==> config.mk <==
export PLATFORM = ihp-sg13g2
export DESIGN_NAME = adex_tdm_scheduler
export DESIGN_NICKNAME = d
export VERILOG_FILES = /design/src/rtl/adex_pkg.sv /design/src/rtl/adex_evt_fifo.sv /design/src/rtl/adex_tdm_scheduler.sv
export SDC_FILE = /design/constraint.sdc
export NUM_CORES = 1
export LEC_CHECK = 0
export ABC_AREA = 1
export BUFFER_PORTS_ARGS = -buffer_cell sg13g2_buf_2
export CELL_PAD_IN_SITES_DETAIL_PLACEMENT = 0
export CELL_PAD_IN_SITES_GLOBAL_PLACEMENT = 1
export CORE_MARGIN = 22
export CORE_UTILIZATION = 50
export CTS_BUF_LIST = sg13g2_buf_8
export CTS_CLUSTER_DIAMETER = 150
export CTS_CLUSTER_SIZE = 4
export DETAILED_ROUTE_END_ITERATION = 10
export PLACE_DENSITY = 0.82
export SLEW_MARGIN = 20
export SYNTH_ARGS = -nofsm -noshare
export SYNTH_HDL_FRONTEND = slang
export SYNTH_HIERARCHICAL = 1
export SYNTH_SLANG_ARGS = --single-unit
==> constraint.sdc <==
create_clock -name clk -period 1.4 [get_ports clk]
set_input_delay 0.07 -clock clk [delete_from_list [all_inputs] [get_ports clk]]
set_output_delay 0.07 -clock clk [all_outputs]
set_load 0.02 [all_outputs]
==> src/rtl/adex_pkg.sv <==
// Shared definitions for the AdEx time-multiplexed neuron scheduler:
// fixed-point width, reset value, FSM encoding and event record sizing.
package adex_pkg;

  // Q4.12 signed state variables (membrane potential V and adaptation w).
  localparam int Q_W = 16;

  // Default membrane potential after reset (Q4.12, negative resting level).
  localparam logic [Q_W-1:0] V_INIT_DEFAULT = 16'hF900;

  // Width of the step timestamp carried in every spike event.
  localparam int EVT_TIME_W = 8;

  // Scheduler FSM encoding.
  typedef enum logic [1:0] {
    ST_IDLE  = 2'd0,
    ST_ISSUE = 2'd1,
    ST_WAIT  = 2'd2
  } adex_state_t;

  // Event record = {neuron index, step timestamp}.
  function automatic int evt_width(input int n_neur);
    return $clog2(n_neur) + EVT_TIME_W;
  endfunction

endpackage

==> src/rtl/adex_evt_fifo.sv <==
// Spike-event FIFO (first-word fall-through). A push while full is accepted
// only when a pop happens on the same edge; otherwise the push is discarded
// and the caller decides how to flag it.
module adex_evt_fifo #(
  parameter int DEPTH = 4,
  parameter int WIDTH = 11
) (
  input  logic             clk,
  input  logic             reset,
  input  logic             push,
  input  logic [WIDTH-1:0] push_data,
  input  logic             pop,
  output logic [WIDTH-1:0] pop_data,
  output logic             empty,
  output logic             full
);

  localparam int PTR_W = $clog2(DEPTH);

  logic [WIDTH-1:0] mem [DEPTH];
  logic [PTR_W-1:0] wr_ptr_reg, rd_ptr_reg;
  logic [PTR_W:0]   count_reg;
  logic             do_push, do_pop;

  assign empty    = (count_reg == '0);
  assign full     = (count_reg == (PTR_W+1)'(DEPTH));
  assign do_pop   = pop && !empty;
  assign do_push  = push && (!full || do_pop);
  assign pop_data = mem[rd_ptr_reg];

  // Storage write; contents need no reset because count gates visibility.
  always_ff @(posedge clk) begin
    if (do_push) begin
      mem[wr_ptr_reg] <= push_data;
    end
  end

  // Pointer and occupancy bookkeeping.
  always_ff @(posedge clk) begin
    if (reset) begin
      wr_ptr_reg <= '0;
      rd_ptr_reg <= '0;
      count_reg  <= '0;
    end else begin
      if (do_push) wr_ptr_reg <= wr_ptr_reg + 1'b1;
      if (do_pop)  rd_ptr_reg <= rd_ptr_reg + 1'b1;
      case ({do_push, do_pop})
        2'b10:   count_reg <= count_reg + 1'b1;
        2'b01:   count_reg <= count_reg - 1'b1;
        default: count_reg <= count_reg;
      endcase
    end
  end

endmodule

==> src/rtl/adex_tdm_scheduler.sv <==
// Time-multiplexed AdEx neuron scheduler. On each enabled tick it walks all
// N_NEUR virtual neurons, sends each neuron's V/w to a shared update core,
// writes the result back and queues spike events {idx, step}.
// Optional feature macro: ADEX_REFRACT_EN (per-neuron refractory skip).
module adex_tdm_scheduler
  import adex_pkg::*;
#(
  parameter int             N_NEUR        = 8,
  parameter int             FIFO_DEPTH    = 4,
  parameter int             REFRACT_STEPS = 3,
  parameter logic [Q_W-1:0] V_INIT        = V_INIT_DEFAULT
) (
  input  logic                      clk,
  input  logic                      reset,
  input  logic                      enable,
  input  logic                      tick,
  input  logic                      init_we,
  input  logic [$clog2(N_NEUR)-1:0] init_idx,
  input  logic [Q_W-1:0]            init_v,
  input  logic [Q_W-1:0]            init_w,
  output logic                      core_req_valid,
  input  logic                      core_req_ready,
  output logic [$clog2(N_NEUR)-1:0] core_req_idx,
  output logic [Q_W-1:0]            core_req_v,
  output logic [Q_W-1:0]            core_req_w,
  input  logic                      core_rsp_valid,
  input  logic [Q_W-1:0]            core_rsp_v,
  input  logic [Q_W-1:0]            core_rsp_w,
  input  logic                      core_rsp_spike,
  output logic                      evt_valid,
  input  logic                      evt_ready,
  output logic [$clog2(N_NEUR)-1:0] evt_idx,
  output logic [EVT_TIME_W-1:0]     evt_time,
  output logic                      busy,
  output logic                      overrun,
  output logic                      evt_drop
);

  localparam int IDX_W = $clog2(N_NEUR);
  localparam int EVT_W = evt_width(N_NEUR);

  // Reject unsupported configurations at elaboration time.
  if (N_NEUR < 2 || N_NEUR > 16 || FIFO_DEPTH < 2 || REFRACT_STEPS < 0) begin : g_param_check
    $error("adex_tdm_scheduler: unsupported parameter set");
  end

  adex_state_t             state_reg, state_next;
  logic [IDX_W-1:0]        idx_reg, idx_next;
  logic [EVT_TIME_W-1:0]   step_cnt_reg, step_cnt_next;
  logic [Q_W-1:0]          v_mem [N_NEUR];
  logic [Q_W-1:0]          w_mem [N_NEUR];
  logic                    overrun_reg, evt_drop_reg;

  logic                    wb_en;      // response accepted this cycle
  logic                    advance;    // current neuron finished (written back or skipped)
  logic                    skip;       // current neuron is refractory
  logic                    last;
  logic                    init_ok;
  logic                    evt_push, evt_pop, fifo_empty, fifo_full;
  logic [EVT_W-1:0]        fifo_out;

  assign last    = (idx_reg == IDX_W'(N_NEUR - 1));
  assign init_ok = init_we && (state_reg == ST_IDLE);
  assign busy    = (state_reg != ST_IDLE);

`ifdef ADEX_REFRACT_EN
  localparam int RC_W = (REFRACT_STEPS < 2) ? 1 : $clog2(REFRACT_STEPS + 1);
  logic [RC_W-1:0] refr_reg [N_NEUR];

  assign skip = (refr_reg[idx_reg] != '0);

  // Refractory counters: count down on each skipped visit, reload on spike.
  always_ff @(posedge clk) begin
    if (reset) begin
      for (int i = 0; i < N_NEUR; i++) refr_reg[i] <= '0;
    end else if (state_reg == ST_ISSUE && skip) begin
      refr_reg[idx_reg] <= refr_reg[idx_reg] - 1'b1;
    end else if (wb_en && core_rsp_spike) begin
      refr_reg[idx_reg] <= RC_W'(REFRACT_STEPS);
    end
  end
`else
  assign skip = 1'b0;
`endif

  // FSM state register plus neuron index and step counter.
  always_ff @(posedge clk) begin
    if (reset) begin
      state_reg    <= ST_IDLE;
      idx_reg      <= '0;
      step_cnt_reg <= '0;
    end else begin
      state_reg    <= state_next;
      idx_reg      <= idx_next;
      step_cnt_reg <= step_cnt_next;
    end
  end

  // Next-state logic; the request is held steady in ISSUE until accepted.
  always_comb begin
    state_next     = state_reg;
    idx_next       = idx_reg;
    step_cnt_next  = step_cnt_reg;
    core_req_valid = 1'b0;
    wb_en          = 1'b0;
    advance        = 1'b0;
    case (state_reg)
      ST_IDLE: begin
        if (tick && enable) begin
          state_next = ST_ISSUE;
          idx_next   = '0;
        end
      end
      ST_ISSUE: begin
        if (skip) begin
          advance = 1'b1;
        end else begin
          core_req_valid = 1'b1;
          if (core_req_ready) state_next = ST_WAIT;
        end
      end
      ST_WAIT: begin
        if (core_rsp_valid) begin
          wb_en   = 1'b1;
          advance = 1'b1;
        end
      end
      default: state_next = ST_IDLE;
    endcase
    if (advance) begin
      if (last) begin
        state_next    = ST_IDLE;
        step_cnt_next = step_cnt_reg + 1'b1;
      end else begin
        state_next = ST_ISSUE;
        idx_next   = idx_reg + 1'b1;
      end
    end
  end

  // Neuron state store: host init in IDLE, core writeback in WAIT.
  always_ff @(posedge clk) begin
    if (reset) begin
      for (int i = 0; i < N_NEUR; i++) begin
        v_mem[i] <= V_INIT;
        w_mem[i] <= '0;
      end
    end else if (init_ok) begin
      v_mem[init_idx] <= init_v;
      w_mem[init_idx] <= init_w;
    end else if (wb_en) begin
      v_mem[idx_reg] <= core_rsp_v;
      w_mem[idx_reg] <= core_rsp_w;
    end
  end

  assign core_req_idx = idx_reg;
  assign core_req_v   = v_mem[idx_reg];
  assign core_req_w   = w_mem[idx_reg];

  assign evt_push  = wb_en && core_rsp_spike;
  assign evt_pop   = evt_valid && evt_ready;
  assign evt_valid = !fifo_empty;
  assign evt_idx   = fifo_out[EVT_W-1:EVT_TIME_W];
  assign evt_time  = fifo_out[EVT_TIME_W-1:0];

  adex_evt_fifo #(
    .DEPTH (FIFO_DEPTH),
    .WIDTH (EVT_W)
  ) u_evt_fifo (
    .clk       (clk),
    .reset     (reset),
    .push      (evt_push),
    .push_data ({idx_reg, step_cnt_reg}),
    .pop       (evt_ready),
    .pop_data  (fifo_out),
    .empty     (fifo_empty),
    .full      (fifo_full)
  );

  // Sticky error flags: tick while busy, event lost to a full FIFO.
  always_ff @(posedge clk) begin
    if (reset) begin
      overrun_reg  <= 1'b0;
      evt_drop_reg <= 1'b0;
    end else begin
      if (tick && busy)                      overrun_reg  <= 1'b1;
      if (evt_push && fifo_full && !evt_pop) evt_drop_reg <= 1'b1;
    end
  end

  assign overrun  = overrun_reg;
  assign evt_drop = evt_drop_reg;

endmodule

Word level (Yosys, flattened, before mapping)

Memory sizes are Yosys's and may differ from the RTL's. A register that Yosys moved wholly into a read port is not among the register bits.
Index checks and enable logic that the tools add are counted.

Flip-flop bits (word level): 22
Bits in writable memories: 300
Memories kept: 3

Memory list:

| name           | depth | bits a word | read ports | clocked after Yosys merged registers in | write ports | RTL line                 | text |
|---|---|---|---|---|---|---|---|
| v_mem          | 8     | 16          | 1          | 1                                       | 8           | adex_tdm_scheduler.sv:50 | `logic [Q_W-1:0] v_mem [N_NEUR];` |
| w_mem          | 8     | 16          | 1          | 1                                       | 8           | adex_tdm_scheduler.sv:51 | `logic [Q_W-1:0] w_mem [N_NEUR];` |
| u_evt_fifo.mem | 4     | 11          | 1          | 1                                       | 1           | adex_evt_fifo.sv:20      | `logic [WIDTH-1:0] mem [DEPTH];` |

Add/sub/neg operators: 6
Equality and inequality tests: 9
Multiplexer cells: 40
Reduce and logical (&&, ||, !) cells: 22

Operators by type and width:

| operator              | number |
|---|---|
| $mux W16              | 4 |
| $reduce_or A16 Y1     | 4 |
| $mux W3               | 10 |
| $mux W1               | 19 |
| $mux W2               | 5 |
| $add A8 B1 Y8 const B | 1 |
| $logic_and A1 B1 Y1   | 8 |
| $add A3 B1 Y3 const B | 2 |
| $eq A3 B3 Y1 const B  | 2 |
| $pmux W2 S3           | 1 |
| $pmux W3 S2           | 1 |
| $add A2 B1 Y2 const B | 2 |
| $eq A2 B1 Y1 const B  | 2 |
| $eq A2 B2 Y1 const B  | 2 |
| $reduce_bool A2 Y1    | 2 |
| $logic_not A1 Y1      | 3 |
| $logic_not A3 Y1      | 1 |
| $ne A3 B2 Y1 const B  | 1 |
| $ne A3 B3 Y1 const B  | 1 |
| $reduce_and A3 Y1     | 1 |
| $sub A3 B1 Y3 const B | 1 |
| $logic_not A2 Y1      | 1 |
| $ne A2 B2 Y1 const B  | 1 |
| $reduce_and A2 Y1     | 1 |
| $logic_or A1 B1 Y1    | 1 |

Logic depth before layout (Yosys ltp)

Gate-level depths: netlist (run 1).

Word-level depth: 8
Depth in mapped cells: 14
Mapped depth without buffers: 11

Modules after synthesis

The synthesis (run 1) kept the hierarchy.

Modules (own cells, without submodules):

| module             | instances | cells an instance | area an instance (sq um) | seq. area each (sq um) |
|---|---|---|---|---|
| adex_tdm_scheduler | 1         | 1700              | 27155.0                  | 13276.0 |
| adex_evt_fifo      | 1         | 278               | 4688.0                   | 2596.4 |

Worst setup path after synthesis (run 1)

OpenSTA, ideal clock, no wires.

Path type: flip-flop to flip-flop
Start: reg state_reg[1]
End: mem w_mem[0][0]
Library setup time: 0.117 ns
Data arrival time: 1.115 ns
Data required time: 1.283 ns
Setup slack: 0.168 ns
Cell stages (with the launch flop): 14
Period minus slack after synthesis: 1.232 ns
Path through: dfrbpq_1 > inv_2 > nor2_2 > nand3_1 > buf_4 > nand2_1 > nor2b_2 > buf_8 > nand2_2 > buf_4 > inv_8 > buf_16 > nand2_2 > nand2_1

RTL lines:

| item                     | RTL line                 | text |
|---|---|---|
| start: declaration       | adex_tdm_scheduler.sv:47 | `adex_state_t state_reg, state_next;` |
| start signal: assignment | adex_tdm_scheduler.sv:93 | `state_reg <= state_next;` |
| end: declaration         | adex_tdm_scheduler.sv:51 |  |

==> results of run 1 <==
[through the flow]
stage | hold slack (ps) | TNS, ps | util | worst slack (ps) | cells
after CTS | 24.95 | -3031 | 0.6347 | -136.4 | 2659
final | 43.26 | -2009 | 0.6561 | -128.6 | 2689
after floorplan | 122.7 | 0 | - | 168.0 | 2300
after global placement | 263.5 | -356.3 | 0.5767 | -56.91 | 2527
after detailed placement | 281.6 | -1410 | 0.5767 | -88.99 | 2527
after global routing | 10.29 | -14760 | 0.6561 | -245.5 | 2689
[final timing paths]
kind	endpoint	slack, ps
hold reg to reg	v_mem[0][9]	290
setup / recovery	core_req_v[12]	-130
hold / removal	core_req_idx[2]	40
setup reg to reg	v_mem[4][9]	0
[power by group through the flow]
stage | combinational, W | clock [W] | sequential (W)
global route | 0.00149 | 0.00933 | 0.0129
detailed placement | 0.00121 | 0 | 0.0130
CTS | 0.00125 | 0.00892 | 0.0129
global placement | 0.00119 | 0 | 0.0130
floorplan | 0.000790 | 0 | 0.0130
finish | 0.00135 | 0.00891 | 0.0129
[per-layer routing]
layer / GRT usage / part of all wire / up-vias
Metal5: 0 / 0 / -
Metal4: 0.001459 / 0.031 / 0
Metal3: 0.1753 / 0.45 / 368
Metal2: 0.2619 / 0.52 / 7130
Metal1: - / - / 7988
[cell usage after synthesis, types with 3 or more instances]
cell type / n / area share
inv_8: 8 / 0.0046
nand2_2: 182 / 0.062
a21o_1: 10 / 0.0040
buf_8: 18 / 0.013
o21ai_1: 79 / 0.023
a221oi_1: 49 / 0.022
a22oi_1: 41 / 0.014
buf_2: 35 / 0.010
dfrbpq_1: 324 / 0.50
nor4_1: 3 / 0.0010
nor2b_1: 13 / 0.0037
inv_2: 3 / 0.00068
a21oi_1: 76 / 0.022
inv_1: 64 / 0.011
nand3_1: 338 / 0.096
mux2_1: 45 / 0.026
nor2_2: 8 / 0.0027
nand4_1: 7 / 0.0024
nand2_1: 455 / 0.10
buf_16: 14 / 0.020
nor2b_2: 4 / 0.0016
buf_4: 34 / 0.015
nor3_1: 12 / 0.0034
nor2_1: 17 / 0.0039
nand2b_1: 51 / 0.015
buf_1: 82 / 0.019
[worst max-delay path, stage by stage (launching register included)]
cell and delay [ps]:
dfrbpq_2 230, buf_1 100, nand2_2 60, inv_4 50, buf_2 100, buf_8 80, a221oi_1 230, a22oi_1 130
buf_2 130
[cell type report]
| type | instances | area (sq um) |
|---|---|---|
| tie | 324 | 2351 |
| sequential | 324 | 15880 |
| multi-input combinational | 1394 | 13120 |
| clock buffer | 113 | 2665 |
| fill | 3119 | 21620 |
| timing repair buffer | 459 | 6662 |
| inverter | 75 | 566.1 |
[kinds of logic (layout without fill, tap and decap cells)]
| group | count (synthesis) | in the layout |
|---|---|---|
| and+or+nand+nor | 1092 | 1092 |
| DFF | 324 | 324 |
| buffers and inverters | 258 | 647 |
| AOI/OAI and AO/OA | 255 | 255 |
| muxes | 46 | 46 |
| other | 2 | 324 |
| xor gates and xnor gates | 1 | 1 |
[timing repair]
action | 4_1_cts | 5_1_grt
pin swaps | 37 | 52
setup buffers | 16 | 34
hold buffers | 4 | 0
resized for setup | 110 | 144
endpoints found under the setup margin | 105 | 309
gates cloned | 0 | 0
hold endpoints to repair | 5 | 0
==> key figures, run 1 <==
Outcome
  – Status: complete, but fails checks
  – Failing checks: max-fanout violations, negative setup slack

Global routing
  – Largest net degree at the start of global routing: 17
  – Total track usage: 0.1074
  – Vias in the first global route: 15680
  – GR Overflow Total: 0
  – Initial antenna violation count: 0
  – Global-route wire length before repair: between 100000 and 150000 um

Layout
  – Post-layout instance area: approximately 41000 sq um
  – Commonest non-fill, non-tap cells in the layout: nand2_1, nand3_1, tiehi
  – Most common cell after layout, fill and taps aside: nand2_1
  – Nets: 2752
  – N_diodes: 0
  – Top flop regs: v_mem (128), w_mem (128), u_evt_fifo/mem (44)
  – Share of cells above drive strength 1: 0.2637
  – Synth-to-layout area growth: 29.53%

Power and ir drop
  – Sw frac: 0.1698
  – P_int: just under 0.02 W
  – Leak Pwr: 1668 nW
  – Clock share of power: 0.385
  – Power Density: 561.7 nW/um^2
  – Psw: 0.003934 W
  – Reg power frac: 0.557
  – Total power: ~0.023 W
  – Combinational cell fraction of total power: 0.058
  – Peak VDD IR: around 27000 uV

Timing
  – Worst Max-Slew Pin Slew: between 200 and 300 ps
  – Layout Skew: 9.121 ps
  – Final Max Tran Viols: 0
  – Max-fanout violation count: 1
  – Final Critical Period: 1529 ps
  – Slew margin rel.: 0.8875
  – Max frequency: 0.6542 GHz
  – Final hold vios: 0
  – Final Cycle Share: 1.092
  – Slack of the critical path: -128.6 ps
  – Finish-stage setup viols: 32
  – RSZ-0062 raised after global routing: yes

Clock tree
  – Clk sinks: 324
  – Root buffer cell: buf_8
  – Bufs on Longest Clock Path: 3
  – Worst skew pair latency: between 300 and 400 ps
  – CTS tree: built
  – Clk slew on worst S/H paths: 30 ps
  – CTS H-tree lvls: 4
  – Total CTS buffers: approximately 100

Place
  – Placer Congestion: between 0.5 and 0.6
  – DP Area: 36260 sq um
  – Hpwl dp: around 54000 um
  – PortBufs: between 100 and 150

Setup path
  – Worst reg2reg path startpoint: state_reg[1]
  – Crit Path Max Fanout: 6
  – Crit. End Element: output pin
  – Required @ worst endpoint: 1330 ps
  – CP arrival: 1460 ps
  – Worst setup path start: core_req_idx[0]
  – Startpoint Class: register
  – Critical path class: register to output pin
  – Worst R2R Path Depth: 13

Synthesis
  – Post-synthesis xor/xnor area fraction: 0.0004558
  – Synth Flop Type: dfrbpq_1
  – Register area share after synthesis: 0.4985
  – Simple-Gate Fraction of Synth Area: 0.2963
  – Synthesized area: around 32000 sq um
  – Compound-cell area share of the yosys netlist: 0.08445
  – Mux cell area share after synthesis: 0.02627
  – Synth cell types: 30
  – Largest family of logic cells by synthesized area: simple AND/OR/NAND/NOR gates
  – Mapped Cells: 1978
  – Avg Cell Area, Syn: 16.10 sq um
  – Synthesis warning total: 4
  – Synth Register Bits: 324

Routing
  – DRC: 0
  – Starting DRT DRC Count: ~840
  – Metal3 wire length: 32660 um
  – Routed len/inst: 27.29 um
  – Via count: 15490
  – Vias per cell: 5.759
  – WL final: 73390 um
  – Metal4 WL: approximately 2200 um
  – Metal2 Routed Length: 38480 um
  – Antenna Nets Post-Route: 0
  – DRT Pass-1 Iters: 5

Die
  – # Taps: 0
  – IO Pins: 127
  – Die width: 296.4 um
  – Initial Util: 0.5065
  – Floorplan row count: 66
  – Die ar.: roughly 88000 sq um
  – Core Region: 62870 sq um
  – Die height: 296.4 um

Hold path
  – Worst min path class: input port to register
  – Hold path startpoint: enable
  – Hold Path Depth: 4

Flow run
  – Max cap viols: 0
Note: power is estimated with default switching activity, not from simulation.
==> run 2, diff against run 1 <==
- ABC_AREA: 1 -> not set
- PLACE_DENSITY: 0.82 -> 0.78
==> run 2 against run 1 <==
Compared with the run above:
- the flow finishes with violations (max-fanout violations)
- core utilization decreased by 3.0 points
- area after synthesis decreased by 2.8%
- sequential power about the same
- combinational power decreased by 28%
- critical path depth decreased by 2
- die area decreased by 2.4%
- fmax increased by 12%
- setup slack improved by 160 ps
- clock skew about the same
- sequential cell count unchanged
- critical path type unchanged
- critical endpoint is now core_req_w[3]
- largest power group unchanged
- highest routed layer unchanged
==> key figures, run 2 <==
Place
  – Placer Congestion: 0.5174
  – Placed cells: 1757
  – PortBufs: approximately 130
  – Hpwl dp: a little under 40000 um

Synthesis
  – Synth Flop Type: dfrbpq_1
  – Register area share after synthesis: 0.5128
  – Avg Cell Area, Syn: 24.24 sq um
  – Post-synth top area share: 0.5128
  – Synth cell types: 39
  – Synth Register Bits: 324
  – Synth area leaders: dfrbpq_1, mux2_1, mux4_1
  – Synthesis warning total: 4
  – Cell taking the most area after synthesis: dfrbpq_1
  – Mapped Cells: 1277
  – Synth cell count leaders: mux2_1, dfrbpq_1, nor2b_1
  – Top-count cell post-synth: mux2_1
  – Synthesized area: 30950 sq um

Global routing
  – Total track usage: 0.08195
  – Vias in the first global route: around 12000
  – Largest net degree at the start of global routing: 17
  – Global-route wire length before repair: a little over 80000 um
  – GR Overflow Total: 0
  – Initial antenna violation count: 0

Outcome
  – Status: complete, but fails checks
  – Failing checks: max-fanout violations

Setup path
  – Required @ worst endpoint: roughly 1300 ps
  – Startpoint Class: register
  – Crit Path Max Fanout: 7
  – Crit. End Element: output pin
  – Worst R2R Path Depth: 9
  – CP arrival: 1300 ps
  – Critical path class: register to output pin

Layout
  – Most common cell after layout, fill and taps aside: mux2_1
  – N_diodes: 0
  – Post-Layout Cell Count: 1907
  – Synth-to-layout area growth: 23.57%
  – Commonest non-fill, non-tap cells in the layout: mux2_1, tiehi, dfrbpq_1
  – Nets: about 2000
  – Share of cells above drive strength 1: 0.2098
  – Top flop regs: v_mem (128), w_mem (128), u_evt_fifo/mem (44)

Power and ir drop
  – Power Density: just under 600 nW/um^2
  – Peak VDD IR: 8534 uV
  – Leak Pwr: 1719 nW

Timing
  – Finish-stage setup viols: 0
  – Slew margin rel.: 0.8896
  – Layout Skew: 9.054 ps
  – Final Max Tran Viols: 0
  – Worst Max-Slew Pin Slew: 276.9 ps
  – Final hold vios: 0
  – Final Critical Period: 1369 ps
  – Post-Route Setup TNS: 0 ps
  – Max-fanout violation count: 1
  – RSZ-0062 raised after global routing: yes
  – Final Cycle Share: 0.9781
  – Max frequency: 0.7303 GHz

Clock tree
  – CTS H-tree lvls: 4
  – Clk slew on worst S/H paths: ~20 ps
  – Worst skew pair latency: 340 ps
  – Root buffer cell: buf_8
  – Total CTS buffers: 98
  – Bufs on Longest Clock Path: 3
  – CTS tree: built
  – Clk sinks: 324

Die
  – Core Region: ~61000 sq um
  – Initial Util: 0.5067
  – Die ar.: 85730 sq um
  – Die width: slightly below 300 um
  – Floorplan row count: 65
  – IO Pins: approximately 130
  – # Taps: 0
  – Die height: 292.8 um

Hold path
  – Worst min path class: input port to register
  – Hold Path Depth: 3

Flow run
  – Max cap viols: 0

Routing
  – Starting DRT DRC Count: 356
  – DRT Pass-1 Iters: 5
  – Via count: 10640
  – DRC: 0
  – Vias per cell: roughly 5.6
  – Antenna Nets Post-Route: 0
  – Routed len/inst: 28.34 um
  – WL final: 54050 um
-- run 2: cell types whose count changed after synthesis, sizes merged, moves of 45 or more --
cell,change
mux4,+75
mux2,+323
o21ai,-69
nand3,-333
nand2,-620
a21oi,-67
a221oi,-49
or2,+50
nand2b,-45
nor2b,+200
buf,-81
inv,-68
-- run 2: power by group --
| group | internal [W] | switching [W] |
|---|---|---|
| logic | 0.000508 | 0.000468 |
| registers | 0.0126 | 0.0000505 |
| clock network | 0.00588 | 0.00298 |
-- run 2: worst paths after layout --
path | end | slack, ps | startpoint
worst min-delay path | register | 30 | reset
worst max-delay path | core_req_w[3] | 30 | core_req_idx[0]
worst min register to register | overrun | 290 | overrun
worst max register to register | v_mem[2][1] | 80 | core_req_idx[0]
-- run 2: cell families after synthesis --
kind of cell,synth area share
DFF,0.5128
AOI/OAI and AO/OA,0.006680
and+or+nand+nor,0.1028
xor gates and xnor gates,0.006097
buffers and inverters,0.06155
muxes,0.3096
other,0.0004690
-- run 2: layer usage --
metal / part of all wire / vias to the layer above / routed length (um) / track usage
Metal5: 0 / - / 0 / 0
Metal4: 0.015 / 0 / 811 / 0
Metal3: 0.44 / 107 / 24010 / 0.1338
Metal2: 0.54 / 4793 / 29230 / 0.2009
Metal1: - / 5739 / - / -
-- run 2: area by class of cell --
| cell class | instances | area [sq um] |
|---|---|---|
| Clock buffer | 113 | 2665 |
| Fill cell | 2909 | 22850 |
| Inverter | 7 | 43.55 |
| Multi-Input combinational cell | 826 | 13200 |
| Sequential cell | 324 | 15880 |
| Tie cell | 324 | 2351 |
| Timing Repair Buffer | 313 | 4110 |
-- run 2: worst max-delay path, cell delays in order (launching register included) --
cell and delay, ps:
dfrbpq_2 220, buf_16 100, buf_16 80, buf_16 80
mux4_1 220, mux2_2 170, buf_8 90
-- run 2: per-stage QoR --
stage	setup slack, ps	util	hold slack [ps]	power, W	area, sq um
3_5_place_dp	-40.97	0.5631	286.3	0.01363	34400
6_report	30.72	0.6260	29.89	0.02246	38250
2_1_floorplan	73.12	-	122.7	0.01343	33290
5_1_grt	-90.94	0.6260	5.936	0.02306	38250
3_3_place_gp	-30.54	0.5631	277.1	0.01362	34400
4_1_cts	-20.74	0.6155	1.373	0.02252	37600
-- run 2: timing repair --
action	CTS	global route
pin swaps	1	11
hold buffers	4	2
endpoints found under the setup margin	105	174
setup buffers	5	26
hold endpoints to repair	4	2
gates resized for setup	54	48
==> run 3, diff against run 2 <==
- clock period: 1.4 -> 1.7 ns (I/O delays scaled with it)
==> run 3 against run 2 <==
Compared with the run above:
- the run still ends with max-fanout violations unresolved
- sequential share of layout area up 2.1 points
- total power down 18%
- register-to-register slack better by 100 ps
- sequential cell count unchanged
- critical path depth down 1
- first-iteration DRC count up 17%
- combinational power down 25%
- clock-buffer cell count unchanged
- worst hold slack better by 3.4 ps
- sequential power down 17%
- clock power down 18%
- largest cell class unchanged
==> key figures, run 3 (same netlist as run 2, synthesis figures left out) <==
Timing
  – Final Cycle Share: 0.9336
  – Slew margin rel.: 0.8623
  – Final Max Tran Viols: 0
  – Worst Max-Slew Pin Slew: 345.3 ps
  – Max frequency: about 0.63 GHz
  – Slack of the critical path: approximately 110 ps
  – Max-fanout violation count: 1
  – Layout Skew: 15.45 ps
  – Post-Route Setup TNS: 0 ps
  – Final hold vios: 0
  – Finish-stage setup viols: 0
  – RSZ-0062 raised after global routing: no
  – Final Critical Period: 1587 ps

Routing
  – Via count: 10320
  – Antenna Nets Post-Route: 0
  – DRC: 0
  – Starting DRT DRC Count: ~420
  – WL final: 53760 um
  – Vias per cell: 5.570
  – Routed len/inst: a little under 30 um
  – Metal3 wire length: 23880 um
  – Metal2 Routed Length: 29370 um
  – Metal4 WL: approximately 500 um
  – DRT Pass-1 Iters: 4

Layout
  – Synth-to-layout area growth: 17.67%
  – Share of cells above drive strength 1: 0.1786
  – Top flop regs: v_mem (128), w_mem (128), u_evt_fifo/mem (44)
  – Commonest non-fill, non-tap cells in the layout: mux2_1, tiehi, dfrbpq_1
  – Most common cell after layout, fill and taps aside: mux2_1
  – Nets: around 1900
  – N_diodes: 0
  – FILL cells: 3066
  – Core Util, Final: 0.5962

Setup path
  – Required @ worst endpoint: 1620 ps
  – Critical path class: register to output pin
  – Crit. End Element: output pin
  – Flop2flop setup slack: 180 ps
  – Startpoint Class: register
  – CP arrival: 1500 ps
  – Worst R2R Path Depth: 8
  – Reg2Reg Capture Point: u_evt_fifo/mem[1][0]
  – Worst reg2reg path startpoint: state_reg[1]
  – Crit Path Max Fanout: 8

Place
  – Placer Congestion: 0.5172
  – Hpwl dp: 38800 um
  – PortBufs: 126
  – Setup WS pre-CTS: ~84 ps

Global routing
  – GR Overflow Total: 0
  – Initial antenna violation count: 0
  – Vias in the first global route: ~11000
  – Total track usage: 0.08210
  – Global-route wire length before repair: 81840 um
  – Largest net degree at the start of global routing: 17

Outcome
  – Failing checks: max-fanout violations
  – Status: complete, but fails checks

Die
  – Initial Util: 0.5067
  – Die ar.: 85730 sq um
  – # Taps: 0
  – Die width: 292.8 um
  – Floorplan row count: 65
  – Core Region: 61090 sq um
  – Die height: roughly 290 um
  – IO Pins: 127

Power and ir drop
  – P_int: between 0.015 and 0.02 W
  – Psw: 0.002875 W
  – Leak Pwr: 1774 nW
  – Sw frac: 0.1560
  – Clock share of power: 0.396
  – Total power: around 0.018 W
  – Power Density: 506.0 nW/um^2
  – Peak VDD IR: 7712 uV
  – Reg power frac: 0.564
  – Combinational cell fraction of total power: 0.040

Clock tree
  – Bufs on Longest Clock Path: 3
  – Root buffer cell: buf_8
  – CTS tree: built
  – Worst skew pair latency: 350 ps
  – Total CTS buffers: 98
  – CTS H-tree lvls: 4
  – Clk slew on worst S/H paths: 20 ps
  – Clk sinks: 324

Hold path
  – Hold path startpoint: enable
  – Hold Path Depth: 4
  – Hold Crit Endpoint: core_req_idx[2]
  – Worst min path class: input port to register

Flow run
  – Max cap viols: 0
==> run 3: cell types whose count changed in the layout (fill, tap and decap cells not counted), moves of 10 or more <==
| cell | before | now |
|---|---|---|
| mux2_1 | 336 | 352 |
| buf_2 | 126 | 160 |
| buf_4 | 29 | 10 |
| mux2_2 | 33 | 17 |
| buf_16 | 10 | 0 |
| buf_8 | 172 | 117 |
==> run 3: layer usage <==
layer,global-route usage,vias up,part of all wire
Metal1,-,5621,-
Metal2,0.1996,4627,0.55
Metal3,0.1348,70,0.44
Metal4,0.0006058,4,0.0092
Metal5,0,-,0.00032
==> run 3: worst max-delay path by stage <==
stage | cells past startpoint | endpoint | startpoint
after floorplan | 9 | u_evt_fifo/mem[1][8] | state_reg[1]
after global placement | 6 | v_mem[4][13] | state_reg[1]
after detailed placement | 6 | v_mem[5][13] | state_reg[1]
after CTS | 5 | core_req_w[7] | core_req_idx[1]
after global routing | 5 | core_req_w[11] | core_req_idx[0]
final | 5 | core_req_w[11] | core_req_idx[0]
==> run 3: layout make-up <==
| type | instances | area (sq um) | area share |
|---|---|---|---|
| Sequential cell | 324 | 15870 | 0.4359 |
| Multi-Input combinational cell | 826 | 13160 | 0.3614 |
| Timing Repair Buffer | 259 | 2326 | 0.06387 |
| Tie cell | 324 | 2351 | 0.06456 |
| Inverter | 7 | 39.92 | 0.001096 |
| Clock buffer | 113 | 2665 | 0.07318 |
==> run 3: worst max-delay path, cell delays in order (launching register included) <==
cell and delay [ps]:
dfrbpq_2 260, buf_4 180, buf_1 190, mux4_1 280
mux2_1 140, buf_2 110
==> run 3: metrics by stage <==
stage / cell area, sq um / hold slack (ps) / instances
after floorplan: 33290 / 137.7 / 1599
after global placement: 33680 / 282.5 / 1738
after detailed placement: 33680 / 296.0 / 1738
after CTS: 36400 / 11.35 / 1853
after global routing: 36420 / 22.25 / 1853
final: 36420 / 33.26 / 1853
==> run 3: repair_timing <==
| item | 4_1_cts | 5_1_grt |
|---|---|---|
| setup buffers | 0 | 0 |
| pin swaps | 0 | 0 |
| gates resized for setup | 7 | 9 |
| hold buffers | 2 | 0 |
| gates cloned | 0 | 0 |
| setup endpoints to repair | 24 | 21 |
| hold endpoints to repair | 3 | 0 |
==> run 3: power groups by stage <==
stage / combinational (W) / clock, W / sequential [W]
6_report: 0.000729 / 0.00730 / 0.0104
5_1_grt: 0.000799 / 0.00773 / 0.0104
4_1_cts: 0.000724 / 0.00738 / 0.0104
3_5_place_dp: 0.000717 / 0 / 0.0105
3_3_place_gp: 0.000712 / 0 / 0.0105
2_1_floorplan: 0.000594 / 0 / 0.0105
